**config.mk**
```make
export PLATFORM = asap7
export DESIGN_NAME = lsu_ctrl
export DESIGN_NICKNAME = d
export VERILOG_FILES = /design/src/rtl/lsu_ctrl.sv
export SDC_FILE = /design/constraint.sdc
export NUM_CORES = 1
export LEC_CHECK = 0
export BUFFER_PORTS_ARGS = -buffer_cell BUFx2_ASAP7_75t_R
export CAP_MARGIN = 20
export CORE_ASPECT_RATIO = 0.75
export CORE_MARGIN = 1.2
export CORE_UTILIZATION = 30
export CORNER = BC
export DETAILED_ROUTE_END_ITERATION = 12
export GPL_TIMING_DRIVEN = 0
export SYNTH_ARGS = -nofsm -noshare
export SYNTH_HDL_FRONTEND = slang
export SYNTH_SLANG_ARGS = --single-unit
```
**constraint.sdc**
```tcl
# times in ps, capacitances in fF
create_clock -name clk -period 304 [get_ports clk]
set_clock_uncertainty 15 [all_clocks]
set_input_delay 15.2 -clock clk [delete_from_list [all_inputs] [get_ports clk]]
set_output_delay 15.2 -clock clk [all_outputs]
set_load 5 [all_outputs]
```
**src/rtl/lsu_ctrl.sv**
```systemverilog
// lsu_ctrl: single-outstanding load/store controller (IDLE/ADDR/MEM/RESP).
// Define LSU_TIMEOUT_EN to enable the MEM-state abort timer.
module lsu_ctrl #(
  parameter int TIMEOUT_CYCLES = 16
) (
  input  logic        clk,
  input  logic        rst_n,
  input  logic        req_valid,
  output logic        req_ready,
  input  logic        req_we,
  input  logic [15:0] req_base,
  input  logic [5:0]  req_off,
  input  logic [15:0] req_wdata,
  output logic        mem_req,
  output logic        mem_we,
  output logic [15:0] mem_addr,
  output logic [15:0] mem_wdata,
  input  logic        mem_ack,
  input  logic [15:0] mem_rdata,
  output logic        rsp_valid,
  output logic [15:0] rsp_rdata,
  output logic        rsp_err
);

  if (TIMEOUT_CYCLES < 1 || TIMEOUT_CYCLES > 255) begin : g_bad_cfg
    $error("lsu_ctrl: TIMEOUT_CYCLES must be 1..255");
  end

  typedef enum logic [1:0] {
    IDLE = 2'd0,
    ADDR = 2'd1,
    MEM  = 2'd2,
    RESP = 2'd3
  } state_t;

  state_t state;
  state_t state_nx;

  logic        we_q;
  logic [15:0] base_q;
  logic [5:0]  off_q;
  logic [15:0] wdata_q;
  logic [15:0] addr_q;
  logic [15:0] rdata_q;
  logic        accept;
  logic        tmo;
  logic        mem_done;

  assign accept   = req_valid && (state == IDLE);
  assign mem_done = (state == MEM) && (mem_ack || tmo);

`ifdef LSU_TIMEOUT_EN
  localparam logic [7:0] LIMIT = 8'(TIMEOUT_CYCLES);

  logic [7:0] cnt;
  logic       err_q;

  always_ff @(posedge clk or negedge rst_n) begin
    if (!rst_n) begin
      cnt <= '0;
    end else if (state == ADDR) begin
      cnt <= '0;
    end else if (state == MEM && !mem_ack) begin
      cnt <= cnt + 8'd1;
    end
  end

  // counter reaching the limit this cycle; an ack in the same cycle wins
  assign tmo = (state == MEM) && (cnt + 8'd1 == LIMIT);

  always_ff @(posedge clk or negedge rst_n) begin
    if (!rst_n) begin
      err_q <= 1'b0;
    end else if (mem_done) begin
      err_q <= !mem_ack;
    end
  end

  assign rsp_err = err_q;
`else
  assign tmo     = 1'b0;
  assign rsp_err = 1'b0;
`endif

  always_ff @(posedge clk or negedge rst_n) begin
    if (!rst_n) begin
      state <= IDLE;
    end else begin
      state <= state_nx;
    end
  end

  always_comb begin
    state_nx = state;
    unique case (state)
      IDLE:    if (req_valid) state_nx = ADDR;
      ADDR:    state_nx = MEM;
      MEM:     if (mem_done) state_nx = RESP;
      RESP:    state_nx = IDLE;
      default: state_nx = IDLE;
    endcase
  end

  always_comb begin
    req_ready = 1'b0;
    mem_req   = 1'b0;
    mem_we    = 1'b0;
    mem_wdata = '0;
    rsp_valid = 1'b0;
    unique case (1'b1)
      state == IDLE: req_ready = 1'b1;
      state == MEM: begin
        mem_req   = 1'b1;
        mem_we    = we_q;
        mem_wdata = wdata_q;
      end
      state == RESP: rsp_valid = 1'b1;
      default: ;
    endcase
  end

  always_ff @(posedge clk or negedge rst_n) begin
    if (!rst_n) begin
      we_q    <= 1'b0;
      base_q  <= '0;
      off_q   <= '0;
      wdata_q <= '0;
    end else if (accept) begin
      we_q    <= req_we;
      base_q  <= req_base;
      off_q   <= req_off;
      wdata_q <= req_wdata;
    end
  end

  // sign-extended offset, carry out of bit 15 dropped
  always_ff @(posedge clk or negedge rst_n) begin
    if (!rst_n) begin
      addr_q <= '0;
    end else if (state == ADDR) begin
      addr_q <= base_q + {{10{off_q[5]}}, off_q};
    end
  end

  always_ff @(posedge clk or negedge rst_n) begin
    if (!rst_n) begin
      rdata_q <= '0;
    end else if (mem_done) begin
      rdata_q <= (mem_ack && !we_q) ? mem_rdata : 16'h0000;
    end
  end

  assign mem_addr  = addr_q;
  assign rsp_rdata = rdata_q;

endmodule

```
==> results of run 1 <==
metrics by stage:
step | cells | total power, W | area [µm²] | util | hold WS, ps
global placement | 697 | 0.00241 | 74.1 | 0.383 | 15.0
floorplan | 499 | 0.00213 | 63.5 | - | -16.7
CTS | 857 | 0.00282 | 86.3 | 0.445 | -29.2
finish | 930 | 0.00285 | 91.8 | 0.474 | 6.05
detailed placement | 697 | 0.00243 | 74.1 | 0.383 | 15.2
global route | 930 | 0.00296 | 91.8 | 0.474 | 4.74
flip-flops by register name, summed over array words and instances (netlist names):
name / count
wdata_q: 16
base_q: 16
we_q: 1
off_q: 6
state: 2
rsp_rdata: 16
mem_addr: 16
final cells by class:
class                      instances  area [µm²]
timing repair buffer             327        24.1
sequential                        73        27.7
inverter                          40        1.75
buffer                            34        2.64
clock inverter                     4       0.321
clock buffer                      12        1.34
fill                             993         102
tap                               88        2.57
multi-input combinational        278        28.2
tie                               74        3.24
worst paths after layout:
kind	start	end	slack, ps
worst min-delay path	mem_ack	rsp_rdata[12]$_DFFE_PN0P_	6
max in group asynchronous	rst_n	base_q[5]$_DFFE_PN0P_	231
worst max register to register	off_q[0]$_DFFE_PN0P_	mem_addr[12]$_DFFE_PN0P_	50
min in group asynchronous	rst_n	wdata_q[4]$_DFFE_PN0P_	8
worst min register to register	mem_addr[8]$_DFFE_PN0P_	mem_addr[8]$_DFFE_PN0P_	25
worst max-delay path	state[1]$_DFFE_PN0P_	mem_wdata[12]	46
repair_timing:
| item | CTS | global route |
|---|---|---|
| setup endpoints to repair | 0 | 0 |
| hold endpoints to repair | 55 | 79 |
| hold buffers | 144 | 72 |
power by group through the flow:
stage | sequential (W) | combinational, W | clock (W)
after floorplan | 0.000743 | 0.00139 | 0
after global placement | 0.000757 | 0.00166 | 0
after detailed placement | 0.000760 | 0.00167 | 0
after CTS | 0.000750 | 0.00182 | 0.000250
after global routing | 0.000758 | 0.00194 | 0.000261
final | 0.000748 | 0.00186 | 0.000243
per-layer routing:
layer / GRT usage / share of wire
M4: 0.0253 / 0.092
M2: 0.156 / 0.41
M6: 0 / 0
M3: 0.126 / 0.46
M5: 0.0225 / 0.041
M7: 0 / 0
cell families (layout without fill, tap and decap cells):
family | Yosys count | after routing
other | 2 | 74
flip-flops | 73 | 73
buffers and inverters | 74 | 417
XOR/XNOR | 24 | 24
AND/OR/NAND/NOR | 143 | 143
AO/OA/AOI/OAI | 107 | 107
adder cells (fa/ha/maj) | 4 | 4
cells in the mapped netlist (4+ instances only):
library cell / n
AND2x2_ASAP7_75t_R: 14
AND3x1_ASAP7_75t_R: 21
AND4x1_ASAP7_75t_R: 6
AO21x1_ASAP7_75t_R: 71
BUFx2_ASAP7_75t_R: 31
DFFASRHQNx1_ASAP7_75t_R: 73
INVx1_ASAP7_75t_R: 40
NAND2x1_ASAP7_75t_R: 13
NOR2x1_ASAP7_75t_R: 61
OA211x2_ASAP7_75t_R: 4
OA21x2_ASAP7_75t_R: 15
OR2x2_ASAP7_75t_R: 5
OR3x1_ASAP7_75t_R: 12
OR4x1_ASAP7_75t_R: 5
OR5x1_ASAP7_75t_R: 4
XNOR2x2_ASAP7_75t_R: 12
XOR2x2_ASAP7_75t_R: 11
critical path, delay by kind of cell (launching register included):
kind,cells,cell delay (ps)
buffers and inverters,3,77
DFF,1,57
and+or+nand+nor,2,38
==> reports/results.txt, run 1 <==
The flow ran to the end, and the final reports show no timing, DRC or antenna violations. Synthesized area per cell: 0.141 µm². The run gives 0 as the count of final hold-check violations.

The share of layout cells above drive strength 1 is 0.532, and the die boundary height is 14.7 µm. OpenSTA, run right after detailed placement, puts the worst setup slack at 54.1 ps. The maximum fanout count along the critical path came out at 10. Headroom to the max-slew limit: 0.645. For the detailed router's first-iteration violation count, the log shows 84.

Among all stages on the critical path, the largest delay is contributed by DFFASRHQNx1_ASAP7_75t_R. Synthesized-area fraction occupied by ao, oa, aoi and oai cells: 0.180. Counting the buffers created by CTS gives 9. The logs give 5064 for the via count of the first global-routing pass and 0.534 for the global placer's final weighted congestion.

The cell count after synthesis is 427, and the simple-gate share of the synthesized area is 0.214. From synthesis to final layout, the design area changed by 52.1%. After clock tree synthesis, the repair step resized 0 gates. The routed wirelength normalized by instance count came out at 1.68 µm.

For the final number of max-transition violations, the log shows 0. The element type at the critical path start is a flip-flop. Across all setup checks in the final design, the least slack found is 46.5 ps. The critical path capture point type is an output pin.

The library cells used most frequently in the layout, excluding fill and tap cells, are BUFx2_ASAP7_75t_R, DFFASRHQNx1_ASAP7_75t_R, TIEHIx1_ASAP7_75t_R. The total number of yosys warnings was 1; the via density per instance was 5.79. In the routed design, unresolved DRC markers number 0. Prevailing post-synth register cell: DFFASRHQNx1_ASAP7_75t_R. The sequential share of power is 0.262. 112 I/O pins were placed. The M3 layer wire length in the routed design was 715 µm; the switching share of total power was 0.415. The area fraction of the dominant cell type after synthesis was 0.458; the total negative slack was 0 ps. The routed design could run at a clock period as short as 258 ps. The power density over cell area works out to 31100 nW/µm². The run gives 0.00167 W as the internal power consumption. The tools report the number of buffers added for setup after CTS as 0. The setup path with the least slack is of type flip-flop to output pin. The share of synthesized flip-flops with an asynchronous set or reset came out at 1.00. The tools report the part of the total power dissipated in the clock network as 0.085.

The count of input and output buffers is 110, and the number of nets at the end of the flow is 897. The floorplan has 44 rows. The fraction of synthesized cell area in xor and xnor cells is 0.0640. Setup repair after global routing left no endpoint under its margin. The floorplan step defined a die boundary enclosing 276 µm². Yosys attributes the largest share of cell area to DFFASRHQNx1_ASAP7_75t_R, AO21x1_ASAP7_75t_R, NOR2x1_ASAP7_75t_R, BUFx2_ASAP7_75t_R, XNOR2x2_ASAP7_75t_R.

Data required time of the critical path: 274 ps. Summed over all nets, wire length on M4 after detailed routing comes to 144 µm. The critical path goes through INVx1 -> NAND2x2 -> BUFx2 -> NOR2x1 -> BUFx2. TritonCTS built the clock tree. The number of cells on the worst reg-to-reg path is 8.

The fraction of the mapped netlist area in adder cells is 0.00990. For the share of the yosys chip area belonging to registers, the log shows 0.458. Counting stages on the worst path, the most repeated cell is BUFx2_ASAP7_75t_R. After detailed routing, the total wire length is 1560 µm. The width of the chip is 18.8 µm, and the worst hold path depth is 5. The aggregate global-route resource usage was 0.0672. The final clock period utilization by the worst path works out to 0.847. The leakage power was 46.8 nW. The analysis attributes to net switching a power of 0.00118 W.

Maximum number of pins on one net before global-route repair: 74. The first TritonRoute pass finished after 4 iterations. Number of different library cells in the post-synthesis netlist: 37. The total inserted antenna cells was 0; the number of nets with antenna violations after routing was 0. The total overflow left after global routing is 0.

Combinational cell fraction of total power: 0.653. Summed over all nets, the half-perimeter wirelength after detailed placement is 1060 µm. The tools report the global-route wire length before repair as 2370 µm.

Counting flops and latches in the post-synthesis netlist gives 73. The logs give 0.312 for the starting density of the core and 227 ps for the worst endpoint data arrival time. The worst hold path belongs to the class primary input to flip-flop. The run gives 0 as the number of setup violations in the final report. In this design, the stage delay of the slowest critical-path cell is 57 ps. The clock transition at the registers of the reported paths works out to 18 ps. After synthesis, the largest family of logic cells by area is simple AND/OR/NAND/NOR gates. The clock passes through at most 2 buffers.

The detailed router placed 5387 vias in this run. The fmax is 3.88 GHz, and the core box area is 194 µm². The total number of clock tree sinks was 73; the synthesized cell area was 60.4 µm². In the final routing, the length of wire on M2 measures 633 µm. The clock tree root buffer cell is BUFx4_ASAP7_75t_R. The highest ir drop seen on vdd is 10.3 mV. Across the run, the number of max-cap violations was 0.

The slew at the pin closest to its max-slew limit works out to 114 ps. The library cell used most frequently in the layout, excluding fill and tap cells, is BUFx2_ASAP7_75t_R. The level count of the clock H-tree was 3. At the later pin of the worst-skew pair, clock insertion delay measures 47 ps. The biggest area contributor in the post-synthesis netlist is DFFASRHQNx1_ASAP7_75t_R.
Note: power is estimated with default switching activity, not from simulation.
==> run 2: changes to the inputs <==
Clock period 304 ps to 270 ps, I/O delays scaled along.
==> run 2 against run 1 <==
Net effect:
- non-clock buffer count is 5 higher
- sequential power is 13% higher
- cell area is 0.40% higher
- sequential share of layout area is 0.12 points lower
- global-route usage is 0.064 points higher
- worst hold slack worse by 2.1 ps
- cell count is 0.54% higher
- setup slack worse by 33 ps
- routed wire length is 1.5% higher
- power is 13% higher
- largest power group unchanged
==> reports/results.txt, run 2 (same netlist as run 1, synthesis figures left out) <==
The flow ran to the end, and the final reports show no timing, DRC or antenna violations. The tools report the element type at the critical path start as a flip-flop. The logs give 0.085 (about the same) for the part of the total power dissipated in the clock network and 0.476 (+0.00188) for the final cell utilization of the core. The power density over cell area is 35100 nW/µm² (+13%), and the total negative slack is 0 ps (unchanged). The number of top-level pins is 112 (unchanged), and the level count of the clock H-tree is 3 (unchanged).

The reported net switching power was 0.00134 W (+13%); the maximum number of pins on one net before global-route repair was 74 (unchanged). The routed wirelength normalized by instance count came out at 1.69 µm (+0.93%). TritonCTS built the clock tree. Commonest non-fill, non-tap cell in the layout: BUFx2_ASAP7_75t_R. The final clock period utilization by the worst path was 0.949; the M4 track demand over resource was 0.0253 (unchanged). Routing usage on M3: 0.128 (+0.00221). The worst register-to-register path begins at off_q[0]$_DFFE_PN0P_. The tools report the total inserted antenna cells as 0 (unchanged). M2 is the most crowded layer. The number of nets with antenna violations after routing came out at 0 (unchanged).

Critical setup path kind: flip-flop to output pin. The tree is rooted in a BUFx4_ASAP7_75t_R. The number of nets at the end of the flow is 902 (+0.56%). The worst endpoint data arrival time is 228 ps (about the same). The top cell types in the final layout, fill and taps aside, are BUFx2_ASAP7_75t_R, DFFASRHQNx1_ASAP7_75t_R, TIEHIx1_ASAP7_75t_R. The clock transition at the registers of the reported paths works out to 18 ps (about the same).

Setup repair after global routing left no endpoint under its margin. The number of clock buffers inserted by TritonCTS was 9 (unchanged). The via density per instance is 5.81 (+0.35%). The tools report the highest ir drop seen on vdd as 11.6 mV (+13%). The switching share of total power was 0.414 (-0.000676); the layout-stage area growth over the synthesis result was 52.7%. The run gives 48 ps (about the same) as the insertion delay of the later-clocked pin in the worst-skew pair. For the least setup slack across all paths after layout, the log shows 13.7 ps (-32.8 ps). Number of setup violations in the final report: 0 (unchanged). The clock tree buffer depth was 2 (unchanged); the global placer's final weighted congestion was 0.534 (unchanged). The count of final hold-check violations is 0 (unchanged), and the count of input and output buffers is 110 (unchanged). The total vias in the final route came out at 5435 (+0.89%).

The run gives 0 (unchanged) as the DRC violations left. The logs give 44 (unchanged) for the row count and 5101 (+0.73%) for the via count of the first global-routing pass. The tools report the sequential cell area as 27.7 µm² (unchanged).

The detailed router's first-iteration violation count came out at 82 (-2.4%). For the global-route wire length before repair, the log shows 2390 µm (+0.93%). Derived from the worst setup path, the maximum achievable clock frequency is 3.90 GHz. The min-delay analysis places its worst path in the category primary input to flip-flop. The logs give 28.2 µm² (unchanged) for the area used by multi-input combinational logic and 0 (unchanged) for the total congestion overflow. The maximum fanout count along the critical path works out to 10 (unchanged). The smallest clock period supported by the final layout is computed as 256 ps. The final cell area excluding filler cells is 92.2 µm² (+0.40%). The tools report the source of the critical timing path as state[1]$_DFFE_PN0P_.

The worst setup slack before clock tree synthesis came out at 20.1 ps (-34.0 ps). Number of violations of the max-capacitance limit: 0 (unchanged). The slew at the pin closest to its max-slew limit is 113 ps (-0.0721 ps), and the headroom to the max-slew limit is 0.646 (about the same).

The combinational cell fraction of total power came out at 0.655 (+0.002). The internal power consumption is 0.00189 W (+13%). The run gives 276 µm² (unchanged) as the area enclosed by the die boundary.

For the fill cell instance count of the final layout, the log shows 1001 (+0.81%). The critical path capture point type was an output pin. The total number of clock tree sinks was 73 (unchanged); the half-perimeter wire length of the detailed placement result was 1060 µm (unchanged). For the post-route worst hold slack, the log shows 3.98 ps (-2.07 ps). The logs give 4 (unchanged) for the number of iterations in the first detailed-routing pass and 0.261 (about the same) for the sequential share of power. The data required time of the critical path is 242 ps (-32 ps), and the total cell area at the placement stage is 74.1 µm² (unchanged). Share of layout cells above drive strength 1: 0.535 (+0.00276).

The aggregate global-route resource usage is 0.0678 (+0.000636), and the width of the chip is 18.8 µm (unchanged). The M2 capacity usage during global routing is 0.156 (+0.000680), and the leakage power is 47.0 nW (+0.49%). Final number of max-transition violations: 0 (unchanged).

The core box area came out at 194 µm² (unchanged). The starting density of the core was 0.312 (unchanged); the total wirelength of the detailed-routed design was 1580 µm (+1.5%). The die boundary height works out to 14.7 µm (unchanged).

Hold path startpoint: mem_ack.
run 2: cell count changes in the layout (fill, tap and decap cells not counted), sizes merged:
cell | previous run | this run
BUF | 373 | 378
run 2: layout make-up:
cell class	count	area share
plain buffers	34	0.0286
clock buffers	12	0.0145
clock inverters	4	0.00348
inverters	40	0.0190
multi-input cells	278	0.306
flip-flops and latches	73	0.300
well taps	88	0.0278
tie cells	74	0.0351
repair buffers	332	0.265
run 2: stage by stage:
step / power, W / cells
floorplan: 0.00240 / 499
global placement: 0.00272 / 697
detailed placement: 0.00273 / 697
finish: 0.00323 / 935
global route: 0.00336 / 935
CTS: 0.00319 / 859
run 2: worst max-delay path, cell delays in order (launching register included):
cell	delay, ps
DFFASRHQNx1_ASAP7_75t_R	57
INVx1_ASAP7_75t_R	19
NAND2x2_ASAP7_75t_R	26
BUFx2_ASAP7_75t_R	36
NOR2x1_ASAP7_75t_R	13
BUFx2_ASAP7_75t_R	22
run 2: worst paths after layout:
check,end,slack (ps),depth (start not counted)
max,mem_wdata[12],14,5
min,rsp_rdata[12]$_DFFE_PN0P_,4,5
max reg2reg,mem_addr[12]$_DFFE_PN0P_,16,8
min reg2reg,mem_addr[8]$_DFFE_PN0P_,25,1
max in group asynchronous,base_q[5]$_DFFE_PN0P_,199,5
min in group asynchronous,wdata_q[4]$_DFFE_PN0P_,7,6
run 2: timing repair:
action / CTS / global route
hold endpoints to repair: 55 / 80
resized for setup: 0 / 0
hold buffers: 146 / 75
setup buffers: 0 / 0
run 2: layer usage:
layer | share of wire | wire [µm]
M2 | 0.40 | 634
M3 | 0.47 | 736
M4 | 0.092 | 145
M5 | 0.040 | 64
M6 | 0 | 0
M7 | 0 | 0
run 2: power by group through the flow:
stage | Clock (W) | Combinational [W] | Sequential, W
global route | 0.000294 | 0.00221 | 0.000854
detailed placement | 0 | 0.00188 | 0.000855
finish | 0.000274 | 0.00212 | 0.000842
global placement | 0 | 0.00186 | 0.000852
floorplan | 0 | 0.00156 | 0.000836
CTS | 0.000281 | 0.00207 | 0.000844
==> run 3: changes to the inputs <==
Settings changed: REMOVE_ABC_BUFFERS from default to 1.
==> run 3 against run 2 <==
Net effect:
- clock-buffer cell count increased by 1
- power decreased by 0.42%
- sequential power increased by 11%
- die area unchanged
- routed wire length decreased by 5.6%
- critical endpoint is now mem_addr[12]$_DFFE_PN0P_
- largest cell class unchanged
==> reports/results.txt, run 3 (same netlist as run 1, synthesis figures left out) <==
Area enclosed by the die boundary: 276 µm² (unchanged). By startpoint and endpoint, the worst setup path is classified as flip-flop to flip-flop. Sequential share of power: 0.290 (+0.029).

The worst setup slack before clock tree synthesis is -69.4 ps (-89.5 ps), and the maximum fanout count along the critical path is 4 (-6). For the worst endpoint data arrival time, the log shows 275 ps (+48 ps). The flow ran to the end, and the final reports show no timing, DRC or antenna violations. The number of nets with antenna violations after routing is 0 (unchanged). The logs give 3 (unchanged) for the level count of the clock H-tree and 0.097 (+0.012) for the part of the total power dissipated in the clock network.

The logs give 964 µm (-9.3%) for the half-perimeter wire length of the detailed placement result and 0.471 (-0.00534) for the final cell utilization of the core. The run gives 0.00191 W (+0.87%) as the internal power consumption. Commonest non-fill, non-tap cell in the layout: BUFx2_ASAP7_75t_R. The worst setup path is captured at a flip-flop. The clock transition at the registers of the reported paths was 19 ps (about the same); the delay contributed by the slowest stage of the critical path was 53 ps (-4 ps).

The total wirelength of the detailed-routed design was 1490 µm (-5.6%); the number of top-level pins was 112 (unchanged). The maximum number of pins on one net before global-route repair is 74 (unchanged). The number of buffers and inverters on the critical path was 1 (-2).

The least setup slack across all paths after layout is 13.9 ps (+0.170 ps), and the number of setup violations in the final report is 0 (unchanged). The total vias in the final route was 5282 (-2.8%). Setup repair after global routing left no endpoint under its margin. The number of clock buffers inserted by TritonCTS is 9 (unchanged). The count of input and output buffers came out at 110 (unchanged). Kind of cell with the highest combined delay on the critical path: compound AO/OA/AOI/OAI gates.

The final clock period utilization by the worst path was 0.949 (about the same). The via density per instance is 5.80 (-0.25%), and the routed wirelength normalized by instance count is 1.64 µm (-3.1%). The power density over cell area works out to 35300 nW/µm² (+0.71%). The tools report the combinational cell fraction of total power as 0.613 (-0.042). The tools report the final number of max-transition violations as 0 (unchanged). The starting density of the core is 0.312 (unchanged). For the number of nets at the end of the flow, the log shows 878 (-2.7%). The reported net switching power is 0.00131 W (-2.2%), and the highest ir drop seen on vdd is 10.1 mV (-13%). Walking the worst path, the cells encountered are INVx1 -> FAx1 -> MAJx2 -> OA21x2 -> AOI211x1 -> OA31x2 -> XNOR2x2 -> AO21x1.

The clock tree buffer depth is 2 (unchanged). Number of violations of the max-capacitance limit: 0 (unchanged). The tools report the total number of clock tree sinks as 73 (unchanged). The layout-stage area growth over the synthesis result is 51.0%.

The type of the worst min-delay path was primary input to flip-flop. The switching share of total power is 0.406 (-0.00760), and the register-to-register setup slack is 14 ps (-2 ps). The fmax was 3.90 GHz (about the same).

The tools report the total congestion overflow as 0 (unchanged). The cell type of the slowest stage on the worst timing path was DFFASRHQNx1_ASAP7_75t_R. The run gives 2260 µm (-5.6%) as the global-route wire length before repair. In the layout the commonest cells are BUFx2_ASAP7_75t_R, DFFASRHQNx1_ASAP7_75t_R, TIEHIx1_ASAP7_75t_R. The tools report the number of iterations in the first detailed-routing pass as 3 (-1). STA classifies the critical path startpoint as a flip-flop.

The global placer's final weighted congestion is 0.525 (-1.6%). The aggregate global-route resource usage is 0.0638 (-0.00399). The run gives 4747 (-6.9%) as the via count of the first global-routing pass. For the row count, the log shows 44 (unchanged). For the total inserted antenna cells, the log shows 0 (unchanged). For the count of final hold-check violations, the log shows 0 (unchanged). The run gives 48 ps (about the same) as the insertion delay of the later-clocked pin in the worst-skew pair. The DRC violations left came out at 0 (unchanged). The die boundary height is 14.7 µm (unchanged). The tools report the headroom to the max-slew limit as 0.645 (about the same). Minimum period implied by the final worst setup slack: 256 ps (-0.170 ps). The run gives 100 (+22%) as the detailed router's first-iteration violation count. The clock tree root buffer cell is BUFx4_ASAP7_75t_R. The share of layout cells above drive strength 1 is 0.522 (-0.0124). The slew at the pin closest to its max-slew limit came out at 114 ps (+0.199 ps). The data required time of the critical path is 289 ps (+48 ps), and the leakage power is 46.6 nW (-0.92%). The core box area is 194 µm² (unchanged). The final total power came out at 0.00322 W (-0.42%).

TritonCTS built the clock tree. Fill cell instance count of the final layout: 1023 (+2.2%). The width of the chip works out to 18.8 µm (unchanged).
[run 3: cell count changes in the layout (fill, tap and decap cells not counted), sizes merged]
cell	previous run	this run
BUF	378	355
INV	44	43
[run 3: power groups by stage]
stage,logic (W),clock network [W],registers [W]
5_1_grt,0.00206,0.000333,0.000952
2_1_floorplan,0.00140,0,0.000948
6_report,0.00197,0.000314,0.000933
3_3_place_gp,0.00167,0,0.000984
4_1_cts,0.00191,0.000322,0.000935
3_5_place_dp,0.00167,0,0.000988
[run 3: timing repair]
item | in CTS | in global routing
hold buffers | 141 | 85
hold endpoints to repair | 56 | 83
setup buffers | 3 | 0
endpoints found under the setup margin | 28 | 0
gates resized for setup | 0 | 0
[run 3: cell type report]
cell class	instances	area, µm²	area share
Sequential cell	73	27.7	0.304
Tie cell	74	3.24	0.0355
Clock inverter	3	0.233	0.00256
Clock buffer	13	1.69	0.0186
Inverter	40	1.75	0.0192
Timing Repair Buffer	342	25.8	0.283
Multi-Input combinational cell	278	28.2	0.310
Tap cell	88	2.57	0.0281
[run 3: per-stage QoR]
| step | hold WS, ps | instances | cell area, µm² | setup TNS [ps] |
|---|---|---|---|---|
| after floorplan | -18.4 | 465 | 60.9 | -3180 |
| after global placement | 13.2 | 663 | 71.5 | -5264 |
| after detailed placement | 13.4 | 665 | 72.1 | -604 |
| after CTS | -31.4 | 825 | 84.7 | 0 |
| after global routing | 3.44 | 911 | 91.2 | 0 |
| final | 6.11 | 911 | 91.2 | 0 |
[run 3: final timing paths]
check | start | end | cells past startpoint
max in group asynchronous | rst_n | rsp_rdata[3]$_DFFE_PN0P_ | 5
min in group asynchronous | rst_n | mem_addr[9]$_DFFE_PN0P_ | 6
max reg2reg | off_q[1]$_DFFE_PN0P_ | mem_addr[12]$_DFFE_PN0P_ | 8
min reg2reg | mem_addr[8]$_DFFE_PN0P_ | mem_addr[8]$_DFFE_PN0P_ | 1
max | off_q[1]$_DFFE_PN0P_ | mem_addr[12]$_DFFE_PN0P_ | 8
min | req_valid | state[0]$_DFFE_PN0P_ | 4
[run 3: tightest hold or removal path, stage by stage]
cell                delay (ps)
BUFx2_ASAP7_75t_R           11
BUFx2_ASAP7_75t_R           12
AND3x2_ASAP7_75t_R          23
OR2x2_ASAP7_75t_R           21
[run 3: per-layer routing]
| layer | routed length (µm) | track usage | up-vias |
|---|---|---|---|
| M7 | 0 | 0 | - |
| M5 | 72 | 0.0215 | 0 |
| M2 | 605 | 0.145 | 2839 |
| M1 | - | - | 2112 |
| M3 | 703 | 0.122 | 258 |
| M6 | 0 | 0 | 0 |
| M4 | 111 | 0.0243 | 73 |
